==> src/rtl/mesi_pkg.sv <==
// Shared MESI encodings for the cache and its snoop responder.
// Line states, bus snoop commands and snooper FSM states.
package mesi_pkg;

  typedef enum logic [1:0] {
    ST_I = 2'd0,
    ST_S = 2'd1,
    ST_E = 2'd2,
    ST_M = 2'd3
  } mesi_e;

  typedef enum logic [1:0] {
    CMD_NONE = 2'd0,
    CMD_RD   = 2'd1,
    CMD_RDX  = 2'd2,
    CMD_UPGR = 2'd3
  } cmd_e;

  typedef enum logic [1:0] {
    IDLE    = 2'd0,
    LOOKUP  = 2'd1,
    DECIDE  = 2'd2,
    RESPOND = 2'd3
  } snp_fsm_e;

endpackage

==> src/rtl/mesi_snoop_responder_if.sv <==
// Snoop bus, response bus and state-array port of the snoop responder.
// slave = responder side, master = bus/cache side.
interface mesi_snoop_if #(
  parameter int NUM_LINES = 16,
  parameter int ADDR_W    = 32,
  parameter int DATA_W    = 32
);
  localparam int INDEX_W = $clog2(NUM_LINES);
  localparam int TAG_W   = ADDR_W - INDEX_W - 2;

  logic               snp_valid;
  logic               snp_ready;
  logic [1:0]         snp_cmd;
  logic [ADDR_W-1:0]  snp_addr;
  logic               rsp_valid;
  logic               rsp_ready;
  logic               rsp_shared;
  logic               rsp_dirty;
  logic [DATA_W-1:0]  rsp_data;
  logic               arr_rd_en;
  logic [INDEX_W-1:0] arr_idx;
  logic [1:0]         arr_rd_state;
  logic [TAG_W-1:0]   arr_rd_tag;
  logic [DATA_W-1:0]  arr_rd_data;
  logic               arr_wr_en;
  logic [1:0]         arr_wr_state;
  logic               core_lock;
  logic               proto_err;
  logic [15:0]        hit_cnt;

  modport slave (
    input  snp_valid, snp_cmd, snp_addr, rsp_ready,
    input  arr_rd_state, arr_rd_tag, arr_rd_data, core_lock,
    output snp_ready, rsp_valid, rsp_shared, rsp_dirty, rsp_data,
    output arr_rd_en, arr_idx, arr_wr_en, arr_wr_state,
    output proto_err, hit_cnt
  );

  modport master (
    output snp_valid, snp_cmd, snp_addr, rsp_ready,
    output arr_rd_state, arr_rd_tag, arr_rd_data, core_lock,
    input  snp_ready, rsp_valid, rsp_shared, rsp_dirty, rsp_data,
    input  arr_rd_en, arr_idx, arr_wr_en, arr_wr_state,
    input  proto_err, hit_cnt
  );
endinterface

==> src/rtl/mesi_snoop_decode.sv <==
// MESI snoop transition decode: next line state and response bits
// for one snooped command against the current line state.
module mesi_snoop_decode
  import mesi_pkg::*;
(
  input  cmd_e  cmd_i,
  input  mesi_e state_i,
  input  logic  hit_i,
  output mesi_e next_state_o,
  output logic  shared_o,
  output logic  dirty_o,
  output logic  err_o
);

  always_comb begin
    next_state_o = state_i;
    shared_o     = 1'b0;
    dirty_o      = 1'b0;
    err_o        = 1'b0;
    unique case (1'b1)
      (!hit_i || cmd_i == CMD_NONE): ;
      (hit_i && cmd_i == CMD_RD): begin
        next_state_o = ST_S;
        shared_o     = 1'b1;
        dirty_o      = (state_i == ST_M);
      end
      (hit_i && cmd_i == CMD_RDX): begin
        next_state_o = ST_I;
        shared_o     = 1'b1;
        dirty_o      = (state_i == ST_M);
      end
      (hit_i && cmd_i == CMD_UPGR): begin
        shared_o = 1'b1;
        // Upgrade aimed at an exclusive owner means another
        // cache believes it shares a line we hold alone.
        if (state_i == ST_S) next_state_o = ST_I;
        else                 err_o        = 1'b1;
      end
      default: ;
    endcase
  end

endmodule

==> src/rtl/mesi_snoop_responder.sv <==
// Bus snoop responder: looks up the local state array, answers the
// snoop and downgrades the line.
module mesi_snoop_responder
  import mesi_pkg::*;
#(
  parameter int NUM_LINES = 16,
  parameter int ADDR_W    = 32,
  parameter int DATA_W    = 32
) (
  input logic clk_i,
  input logic rst_ni,
  mesi_snoop_if.slave bus
);

  localparam int INDEX_W = $clog2(NUM_LINES);
  localparam int TAG_W   = ADDR_W - INDEX_W - 2;

  snp_fsm_e state_q, state_d;

  cmd_e               cmd_q;
  logic [INDEX_W-1:0] idx_q;
  logic [TAG_W-1:0]   tag_q;
  logic               rsp_shared_q;
  logic               rsp_dirty_q;
  logic [DATA_W-1:0]  rsp_data_q;
  logic               proto_err_q;
  logic [15:0]        hit_cnt_q, hit_cnt_d;

  logic       snp_ready, rsp_valid;
  logic       arr_rd_en, arr_wr_en;
  mesi_e      arr_wr_state;
  logic       accept, rsp_hs, hit;
  mesi_e      cur_st, nxt_st;
  logic       dec_shared, dec_dirty, dec_err;
  logic [1:0] unused_addr;

  assign unused_addr = bus.snp_addr[1:0];
  assign cur_st = mesi_e'(bus.arr_rd_state);
  assign hit    = (cur_st != ST_I) && (bus.arr_rd_tag == tag_q);
  assign accept = bus.snp_valid && snp_ready;
  assign rsp_hs = rsp_valid && bus.rsp_ready;

  mesi_snoop_decode u_decode (
    .cmd_i        (cmd_q),
    .state_i      (cur_st),
    .hit_i        (hit),
    .next_state_o (nxt_st),
    .shared_o     (dec_shared),
    .dirty_o      (dec_dirty),
    .err_o        (dec_err)
  );

  always_ff @(posedge clk_i or negedge rst_ni) begin
    if (!rst_ni) state_q <= IDLE;
    else         state_q <= state_d;
  end

  always_comb begin
    state_d = state_q;
    unique case (state_q)
      IDLE:    if (bus.snp_valid) state_d = LOOKUP;
      LOOKUP:  if (!bus.core_lock) state_d = DECIDE;
      DECIDE:  state_d = RESPOND;
      RESPOND: if (bus.rsp_ready) state_d = IDLE;
      default: state_d = IDLE;
    endcase
  end

  always_comb begin
    snp_ready    = 1'b0;
    rsp_valid    = 1'b0;
    arr_rd_en    = 1'b0;
    arr_wr_en    = 1'b0;
    arr_wr_state = ST_I;
    unique case (state_q)
      IDLE:    snp_ready = 1'b1;
      LOOKUP:  arr_rd_en = !bus.core_lock;
      DECIDE: begin
        if (hit && nxt_st != cur_st) begin
          arr_wr_en    = 1'b1;
          arr_wr_state = nxt_st;
        end
      end
      RESPOND: rsp_valid = 1'b1;
      default: ;
    endcase
  end

  always_comb begin
    hit_cnt_d = hit_cnt_q;
    if (rsp_hs && rsp_shared_q && hit_cnt_q != 16'hFFFF)
      hit_cnt_d = hit_cnt_q + 16'd1;
  end

  always_ff @(posedge clk_i or negedge rst_ni) begin
    if (!rst_ni) begin
      cmd_q        <= CMD_NONE;
      idx_q        <= '0;
      tag_q        <= '0;
      rsp_shared_q <= 1'b0;
      rsp_dirty_q  <= 1'b0;
      rsp_data_q   <= '0;
      proto_err_q  <= 1'b0;
      hit_cnt_q    <= '0;
    end else begin
      hit_cnt_q <= hit_cnt_d;
      if (accept) begin
        cmd_q <= cmd_e'(bus.snp_cmd);
        idx_q <= bus.snp_addr[INDEX_W+1:2];
        tag_q <= bus.snp_addr[ADDR_W-1:INDEX_W+2];
      end
      if (state_q == DECIDE) begin
        rsp_shared_q <= dec_shared;
        rsp_dirty_q  <= dec_dirty;
        rsp_data_q   <= dec_dirty ? bus.arr_rd_data : '0;
        proto_err_q  <= proto_err_q | dec_err;
      end else if (rsp_hs) begin
        rsp_shared_q <= 1'b0;
        rsp_dirty_q  <= 1'b0;
        rsp_data_q   <= '0;
      end
    end
  end

  assign bus.snp_ready    = snp_ready;
  assign bus.rsp_valid    = rsp_valid;
  assign bus.rsp_shared   = rsp_shared_q;
  assign bus.rsp_dirty    = rsp_dirty_q;
  assign bus.rsp_data     = rsp_data_q;
  assign bus.arr_rd_en    = arr_rd_en;
  assign bus.arr_idx      = idx_q;
  assign bus.arr_wr_en    = arr_wr_en;
  assign bus.arr_wr_state = arr_wr_state;
  assign bus.proto_err    = proto_err_q;
  assign bus.hit_cnt      = hit_cnt_q;

endmodule

==> src/flat_wrapper.sv <==
// flat-port wrapper written by rule: the top's interface ports become plain ports
module mesi_snoop_responder_flat import mesi_pkg::*;
#(
  parameter int NUM_LINES = 16,
  parameter int ADDR_W    = 32,
  parameter int DATA_W    = 32
)
  (clk_i, rst_ni, bus_snp_valid, bus_snp_cmd, bus_snp_addr, bus_rsp_ready, bus_arr_rd_state, bus_arr_rd_tag, bus_arr_rd_data, bus_core_lock, bus_snp_ready, bus_rsp_valid, bus_rsp_shared, bus_rsp_dirty, bus_rsp_data, bus_arr_rd_en, bus_arr_idx, bus_arr_wr_en, bus_arr_wr_state, bus_proto_err, bus_hit_cnt);
  mesi_snoop_if #(.NUM_LINES(NUM_LINES), .ADDR_W(ADDR_W), .DATA_W(DATA_W)) bus_i ();
  input logic clk_i;
  input logic rst_ni;
  input wire logic [$bits(bus_i.snp_valid)-1:0] bus_snp_valid;
  input wire logic [$bits(bus_i.snp_cmd)-1:0] bus_snp_cmd;
  input wire logic [$bits(bus_i.snp_addr)-1:0] bus_snp_addr;
  input wire logic [$bits(bus_i.rsp_ready)-1:0] bus_rsp_ready;
  input wire logic [$bits(bus_i.arr_rd_state)-1:0] bus_arr_rd_state;
  input wire logic [$bits(bus_i.arr_rd_tag)-1:0] bus_arr_rd_tag;
  input wire logic [$bits(bus_i.arr_rd_data)-1:0] bus_arr_rd_data;
  input wire logic [$bits(bus_i.core_lock)-1:0] bus_core_lock;
  output wire logic [$bits(bus_i.snp_ready)-1:0] bus_snp_ready;
  output wire logic [$bits(bus_i.rsp_valid)-1:0] bus_rsp_valid;
  output wire logic [$bits(bus_i.rsp_shared)-1:0] bus_rsp_shared;
  output wire logic [$bits(bus_i.rsp_dirty)-1:0] bus_rsp_dirty;
  output wire logic [$bits(bus_i.rsp_data)-1:0] bus_rsp_data;
  output wire logic [$bits(bus_i.arr_rd_en)-1:0] bus_arr_rd_en;
  output wire logic [$bits(bus_i.arr_idx)-1:0] bus_arr_idx;
  output wire logic [$bits(bus_i.arr_wr_en)-1:0] bus_arr_wr_en;
  output wire logic [$bits(bus_i.arr_wr_state)-1:0] bus_arr_wr_state;
  output wire logic [$bits(bus_i.proto_err)-1:0] bus_proto_err;
  output wire logic [$bits(bus_i.hit_cnt)-1:0] bus_hit_cnt;
  assign bus_i.snp_valid = bus_snp_valid;
  assign bus_i.snp_cmd = bus_snp_cmd;
  assign bus_i.snp_addr = bus_snp_addr;
  assign bus_i.rsp_ready = bus_rsp_ready;
  assign bus_i.arr_rd_state = bus_arr_rd_state;
  assign bus_i.arr_rd_tag = bus_arr_rd_tag;
  assign bus_i.arr_rd_data = bus_arr_rd_data;
  assign bus_i.core_lock = bus_core_lock;
  assign bus_snp_ready = bus_i.snp_ready;
  assign bus_rsp_valid = bus_i.rsp_valid;
  assign bus_rsp_shared = bus_i.rsp_shared;
  assign bus_rsp_dirty = bus_i.rsp_dirty;
  assign bus_rsp_data = bus_i.rsp_data;
  assign bus_arr_rd_en = bus_i.arr_rd_en;
  assign bus_arr_idx = bus_i.arr_idx;
  assign bus_arr_wr_en = bus_i.arr_wr_en;
  assign bus_arr_wr_state = bus_i.arr_wr_state;
  assign bus_proto_err = bus_i.proto_err;
  assign bus_hit_cnt = bus_i.hit_cnt;
  mesi_snoop_responder #(.NUM_LINES(NUM_LINES), .ADDR_W(ADDR_W), .DATA_W(DATA_W)) u_core (.clk_i(clk_i), .rst_ni(rst_ni), .bus(bus_i));
endmodule
==> config.mk <==
export PLATFORM = asap7
export DESIGN_NAME = mesi_snoop_responder_flat
export DESIGN_NICKNAME = d
export VERILOG_FILES = /design/src/rtl/mesi_pkg.sv /design/src/rtl/mesi_snoop_responder_if.sv /design/src/rtl/mesi_snoop_decode.sv /design/src/rtl/mesi_snoop_responder.sv /design/src/flat_wrapper.sv
export SDC_FILE = /design/constraint.sdc
export NUM_CORES = 1
export LEC_CHECK = 0
export ABC_AREA = 1
export BUFFER_PORTS_ARGS = -buffer_cell BUFx2_ASAP7_75t_R
export CAP_MARGIN = 10
export CORE_MARGIN = 1.5
export CORE_UTILIZATION = 55
export CORNER = WC
export CTS_BUF_LIST = BUFx4_ASAP7_75t_R
export CTS_CLUSTER_DIAMETER = 10
export DETAILED_ROUTE_END_ITERATION = 10
export GPL_TIMING_DRIVEN = 0
export PLACE_DENSITY = 0.83
export SETUP_SLACK_MARGIN = 5.0
export SLEW_MARGIN = 30
export SYNTH_ARGS = -nofsm -noshare
export SYNTH_HDL_FRONTEND = slang
export SYNTH_SLANG_ARGS = --single-unit
==> constraint.sdc <==
# times in ps, capacitances in fF
create_clock -name clk_i -period 560 [get_ports clk_i]
set_input_delay 84 -clock clk_i [delete_from_list [all_inputs] [get_ports clk_i]]
set_output_delay 84 -clock clk_i [all_outputs]
set_load 0.5 [all_outputs]
==> impl_metrics.csv, run 1 <==
group,metric,value,unit
pwr,p_leak,1020,nW
finish,nets,931,
worst_setup_path,crit_fanout,4,
timing,slew_headroom,0.662,
synthesis,synthAdderAreaFrac,0,
worst_setup_path,r2r_slack,21,ps
clock_tree,clock-sinks,85,
detailed_routing,via_per_inst,5.82,
detailed_routing,vias,5363,
synthesis,yosys.area_share.simple,0.284,
floorplanning,io_pins,160,
detailed_routing,drc,0,
pwr,vdd_drop_max,0.00228,V
global_routing,grt_max_degree,34,
synthesis,seq_area_frac_synth,0.430,
synthesis,synth_top_area_share,0.430,
detailed_routing,drtIter0Drc,121,
timing,fin_skew,7.22,ps
timing,fmax,1.65,GHz
min_path,hold_path_startpoint,"bus_arr_rd_data[31]",
place,place_hpwl,1340,um
synthesis,synthTopCellsByArea,"DFFASRHQNx1 43%, NOR2x1 10%, NAND2x1 9.0%, OAI21x1 6.1%, INVx1 6.0%",
finish,post-route-util,0.730,
synthesis,syn_inst,562,
floorplanning,fp-row-count,42,
pwr,design_power_total,503,uW
global_routing,grt_pass1_vias,5334,
synthesis,synth_compound_area_frac,0.130,
synthesis,synth.yosys.warnings,1,
worst_setup_path,critical_path_required,476,ps
flow_run,maxCapViolations,0,
worst_setup_path,cpMostUsedCell,"NOR2x1",
synthesis,syn-cell-area,75.0,um2
clock_tree,cts.path.max_buffers,2,
detailed_routing,wire_per_inst,1.76,um
detailed_routing,drt_wl_total,1620,um
worst_setup_path,cp-startpoint,"u_core.tag_q[14]$_DFFE_PN0P_",
place,pre_cts_ws,33.4,ps
floorplanning,start_util,0.569,
finish,area_delta_synth_final,28.3,%
timing,tightest_slew,108,ps
global_routing,grt_overflow,0,
clock_tree,clock_latency,95,ps
timing,hold-worst-slack,9.96,ps
worst_setup_path,r2r_start,"u_core.tag_q[20]$_DFFE_PN0P_",
floorplanning,core_area,132,um2
min_path,hold_class,"in -> reg",
floorplanning,fp.dieW,14.7,um
finish,drive_above_1_share,0.333,
detailed_routing,ant_nets,0,
worst_setup_path,critPathSlowestCell,"DFFASRHQNx1",
clock_tree,root_buffer,"BUFx4",
synthesis,synth_seq_cells,85,
clock_tree,numCtsBuffers,9,
worst_setup_path,arrival,522,ps
status,outcome,"finished with violations",
clock_tree,cts_tree,"built",
worst_setup_path,cp_slowest_stage_delay,116,ps
worst_setup_path,criticalPathCategory,"reg -> out",
synthesis,synth_comb_area_leader,"simple AND/OR/NAND/NOR gates",
worst_setup_path,crit_path_end_kind,"output pin",
detailed_routing,first_pass_iters,4,
timing,rsz0062_at_grt,"true",
timing,fin_setup_tns,-91.2,ps
clock_tree,path_clk_slew,38,ps
place,portBuffers,156,
global_routing,grt_usage,0.0934,
worst_setup_path,critPathLaunchType,"flop",
status,violations,"negative setup slack",
global_routing,grt_first_pass_wirelength,2580,um
timing,layout_setup_ws,-45.9,ps
timing,hold_viol_final,0,
worst_setup_path,path_cells,"AND2x2, NOR2x1, NAND2x1, NOR2x1, NAND3x1, NOR2x1, NAND3x1, NOR3x1, OAI21x1, INVx1, BUFx3",
clock_tree,htree_levels,3,
timing,min_period,606,ps
synthesis,synth_xor_area_frac,0.0729,
timing,slew_violations,0,
place,finalWeightedCongestion,0.545,
floorplanning,dieArea,215,um2
timing,fin_crit_sh,1.08,
synthesis,yosysUniqueCellTypes,32,
synthesis,avgSynthCellArea,0.133,um2
pwr,power.density,5230,nW/um2
finish,antenna_cells,0,
synthesis,synth_top_area_cell,"DFFASRHQNx1",
timing,setup_viol,2,
floorplanning,die_h,14.7,um
-- what timing repair did --
item,CTS,global route
hold buffers,1,0
pin swaps,9,9
setup buffers,12,4
endpoints found under the hold margin,23,0
setup endpoints to repair,2,32
resized for setup,3,12
-- cells in the mapped netlist (all sizes together) --
library cell    n
AO22            1
AO21           39
NAND2          78
NAND3          13
AND3           10
AOI22           1
OA21            2
OR2             3
OAI22           1
OAI21          39
BUF            18
XOR2           26
AND2           22
TIELO           1
INV           105
NOR3            4
NOR2           90
DFFASRHQN      85
AO32            1
XNOR2           8
AOI21           9
OR3             3
TIEHI           1
AND4            2
-- logic make-up (layout without fill, tap and decap cells) --
| family | after synthesis | count (layout) |
|---|---|---|
| AND/OR/NAND/NOR | 225 | 225 |
| buffers and inverters | 123 | 314 |
| AO/OA/AOI/OAI | 93 | 93 |
| flip-flops | 85 | 85 |
| XOR/XNOR | 34 | 34 |
| other | 2 | 86 |
-- power by group --
part	internal [mW]	switching (mW)	total [mW]
Clock	0.0275	0.0461	0.0736
Sequential	0.146	0.0314	0.178
Combinational	0.124	0.126	0.251
Total	0.298	0.204	0.503
-- flip-flops by register name (all words and copies together) (netlist names) --
signal and cells:
u_core.bus.hit_cnt 16, u_core.bus.arr_idx 4, u_core.bus.proto_err 1, u_core.tag_q 26, u_core.bus.rsp_shared 1, u_core.state_q 2, u_core.bus.rsp_data 32, u_core.cmd_q 2
u_core.bus.rsp_dirty 1
-- layout by cell type, fill, tap and decap left out, types with 2 or more instances in the layout --
cell	netlist	routed
NAND2x1	77	76
XNOR2x2	8	8
XOR2x2	25	25
NAND2x2	1	2
NAND3x1	13	13
BUFx2	16	180
INVx2	2	7
OR3x1	3	3
INVx1	102	102
AND2x2	21	21
OR2x2	3	3
OA21x2	2	2
BUFx16f	0	2
BUFx4	0	10
BUFx3	0	5
AOI21x1	9	9
OAI21x1	39	39
NOR2x2	2	2
AO21x1	39	39
TIEHIx1	1	85
AND4x2	0	2
BUFx6f	2	5
NOR2x1	88	88
NOR3x1	4	4
DFFASRHQNx1	85	85
AND3x1	9	9
-- per-stage QoR --
stage	cells	area, um2
6_report	921	96.1
5_1_grt	921	96.1
4_1_cts	917	95.5
3_5_place_dp	888	93.1
3_3_place_gp	886	92.5
2_1_floorplan	646	78.6
-- final cells by class --
class / instances / area (um2)
Buffer: 18 / 1.68
Clock buffer: 10 / 1.02
Clock inverter: 6 / 0.365
Fill cell: 719 / 35.5
Inverter: 105 / 4.67
Multi-Input combinational cell: 352 / 36.6
Sequential cell: 85 / 32.2
Tap cell: 84 / 2.45
Tie cell: 86 / 3.76
Timing Repair Buffer: 175 / 13.4
-- final timing paths --
| kind | endpoint | cells after the start |
|---|---|---|
| worst max-delay path | bus_arr_wr_en | 11 |
| worst min-delay path | u_core.bus.rsp_data[31]$_DFFE_PN0P_ | 3 |
| worst max register to register | u_core.bus.rsp_data[4]$_DFFE_PN0P_ | 13 |
| worst min register to register | u_core.bus.hit_cnt[15]$_DFFE_PN0P_ | 1 |
| max in group asynchronous | u_core.tag_q[12]$_DFFE_PN0P_ | 3 |
| min in group asynchronous | u_core.bus.rsp_data[21]$_DFFE_PN0P_ | 2 |
-- worst max-delay path, delay by kind of cell (launching register included) --
family,cells,cell delay [ps]
buffers and inverters,2,49
AO/OA/AOI/OAI,1,28
flip-flops,1,116
AND/OR/NAND/NOR,8,234
-- per-layer routing --
metal	GRT usage	up-vias	wire, um
M7	0	-	0
M6	0	0	0
M5	0.0419	0	105
M4	0.0358	102	168
M3	0.190	288	800
M2	0.189	2825	546
M1	-	2148	-
Note: power is estimated with default switching activity, not from simulation.
==> inputs of run 2 (changes only) <==
--- a/config.mk
+++ b/config.mk
@@ -14,7 +14,6 @@
 export CTS_BUF_LIST = BUFx4_ASAP7_75t_R
 export CTS_CLUSTER_DIAMETER = 10
 export DETAILED_ROUTE_END_ITERATION = 10
-export GPL_TIMING_DRIVEN = 0
 export PLACE_DENSITY = 0.83
 export SETUP_SLACK_MARGIN = 5.0
 export SLEW_MARGIN = 30
==> run 2 against run 1 <==
- the flow still finishes with violations (negative setup slack)
- clock power increased by 7.3%
- cell count grew 0.33%
- combinational power increased by 4%
- via count up 0.65%
- setup slack better by 4.6 ps
- clock skew fell by 1.1 ps
- die area unchanged
- core utilization is essentially flat
- hold slack improved by 0.81 ps
==> impl_metrics.csv, run 2 (synthesis results as in run 1) <==
group,metric,value,unit
place,finalWeightedCongestion,0.539,
timing,hold_viol_final,0,
floorplanning,io_pins,160,
worst_setup_path,worst-r2r-cell-count,12,
global_routing,top_usage_layer,"M2",
pwr,p_leak,1000,nW
detailed_routing,via_per_inst,5.84,
pwr,power.density,5370,nW/um2
detailed_routing,first_pass_iters,3,
pwr,clock_power_share,0.153,
worst_setup_path,arrival,517,ps
floorplanning,core_area,132,um2
finish,final_common_cell,"BUFx2",
detailed_routing,drc,0,
timing,tightest_slew,201,ps
timing,slew_violations,0,
pwr,p_sw,206,uW
detailed_routing,wire_per_inst,1.72,um
global_routing,grt_overflow,0,
pwr,vdd_drop_max,0.00232,V
floorplanning,fp.dieW,14.7,um
timing,rsz0062_at_grt,"true",
place,portBuffers,156,
global_routing,gr-usage-m2,0.184,
global_routing,grt_max_degree,65,
min_path,hold_class,"in -> reg",
timing,fin_skew,6.07,ps
worst_setup_path,criticalPathCategory,"reg -> out",
worst_setup_path,critPathLaunchType,"flop",
global_routing,grt_pass1_vias,5343,
status,outcome,"finished with violations",
timing,fmax,1.66,GHz
clock_tree,path_clk_slew,38,ps
floorplanning,start_util,0.569,
clock_tree,clock-sinks,85,
pwr,design_power_total,517,uW
min_path,min_path_cells,3,
global_routing,grt_util_m4,0.0346,
floorplanning,fp-row-count,42,
worst_setup_path,crit_path_end_kind,"output pin",
timing,slew_headroom,0.371,
finish,final_cell_mix,"180 x BUFx2, 102 x INVx1, 88 x NOR2x1, 85 x DFFASRHQNx1, 85 x TIEHIx1",
place,pre_cts_ws,35.9,ps
clock_tree,clock_latency,95,ps
worst_setup_path,critical_path_required,476,ps
clock_tree,numCtsBuffers,9,
pwr,pwr-share-seq,0.342,
detailed_routing,drtIter0Drc,136,
flow_run,maxCapViolations,0,
floorplanning,dieArea,215,um2
clock_tree,htree_levels,3,
timing,layout_setup_ws,-41.3,ps
timing,fin_crit_sh,1.07,
finish,nets,934,
finish,drive_above_1_share,0.332,
global_routing,use_m3,0.176,
detailed_routing,drt_wl_total,1590,um
finish,antenna_cells,0,
timing,setup_viol,2,
global_routing,grt_usage,0.0903,
detailed_routing,ant_nets,0,
floorplanning,die_h,14.7,um
finish,area_delta_synth_final,28.3,%
pwr,p_int,310,uW
status,violations,"negative setup slack",
clock_tree,cts.path.max_buffers,2,
timing,min_period,601,ps
pwr,p_comb_frac,0.505,
finish,post-route-util,0.731,
global_routing,grt_first_pass_wirelength,2480,um
pwr,p_sw_frac,0.398,
place,place_hpwl,1290,um
detailed_routing,vias,5398,
clock_tree,cts_tree,"built",
worst_setup_path,crit_fanout,4,
finish,largest_reg_flops,32,
clock_tree,root_buffer,"BUFx4",
-- run 2: layout make-up --
| type | instances | area, um2 |
|---|---|---|
| Multi-Input combinational cell | 352 | 36.5 |
| Fill cell | 703 | 35.5 |
| Sequential cell | 85 | 32.2 |
| Timing Repair Buffer | 196 | 15.1 |
| Inverter | 105 | 4.67 |
| Tie cell | 86 | 3.76 |
| Tap cell | 84 | 2.45 |
| Clock buffer | 12 | 1.22 |
| Clock inverter | 4 | 0.292 |
-- run 2: timing repair --
item / CTS / global route
setup buffers: 21 / 3
hold buffers: 0 / 3
pin swaps: 14 / 6
hold endpoints to repair: 0 / 7
endpoints found under the setup margin: 2 / 23
gates resized for setup: 4 / 3
-- run 2: final timing paths --
| check | startpoint | to | slack [ps] |
|---|---|---|---|
| setup / recovery | u_core.tag_q[22]$_DFFE_PN0P_ | bus_arr_wr_state[0] | -41 |
| hold / removal | bus_arr_rd_data[26] | u_core.bus.rsp_data[26]$_DFFE_PN0P_ | 11 |
| setup reg to reg | u_core.tag_q[4]$_DFFE_PN0P_ | u_core.bus.rsp_data[28]$_DFFE_PN0P_ | 33 |
| hold reg to reg | u_core.bus.hit_cnt[15]$_DFFE_PN0P_ | u_core.bus.hit_cnt[15]$_DFFE_PN0P_ | 83 |
| max in group asynchronous | rst_ni | u_core.bus.rsp_data[27]$_DFFE_PN0P_ | 348 |
| min in group asynchronous | rst_ni | u_core.bus.rsp_data[21]$_DFFE_PN0P_ | 30 |
-- run 2: per-layer routing --
metal	wire length, um	part of all wire	up-vias
M1	-	-	2155
M2	522	0.33	2835
M3	763	0.48	307
M4	182	0.11	99
M5	124	0.078	2
M6	0	0	0
M7	0	0	-
-- run 2: worst max-delay path, cell delays in order (launching register included) --
cell and delay (ps):
DFFASRHQNx1 120, BUFx3 44, XNOR2x2 45, NOR2x1 16, NAND2x1 23, NOR3x1 25, NAND3x1 25, NOR2x1 31
NOR3x1 26, OAI21x1 22, NOR2x1 18, BUFx3 27
-- run 2: stage by stage --
| stage | setup TNS [ps] | hold slack [ps] | instances | area, um2 |
|---|---|---|---|---|
| 6_report | -80.5 | 10.8 | 924 | 96.2 |
| 5_1_grt | -141 | 2.67 | 924 | 96.2 |
| 4_1_cts | -96.0 | 7.77 | 916 | 95.1 |
| 3_5_place_dp | 0 | 84.3 | 879 | 92.0 |
| 3_3_place_gp | 0 | 80.1 | 879 | 92.0 |
| 2_1_floorplan | 0 | 55.8 | 646 | 78.6 |
-- run 2: power groups by stage --
stage / Sequential, mW / Clock (mW) / Combinational (mW)
floorplan: 0.179 / 0 / 0.200
global placement: 0.183 / 0 / 0.232
detailed placement: 0.184 / 0 / 0.236
CTS: 0.177 / 0.0801 / 0.258
global route: 0.179 / 0.0849 / 0.273
finish: 0.177 / 0.0790 / 0.261
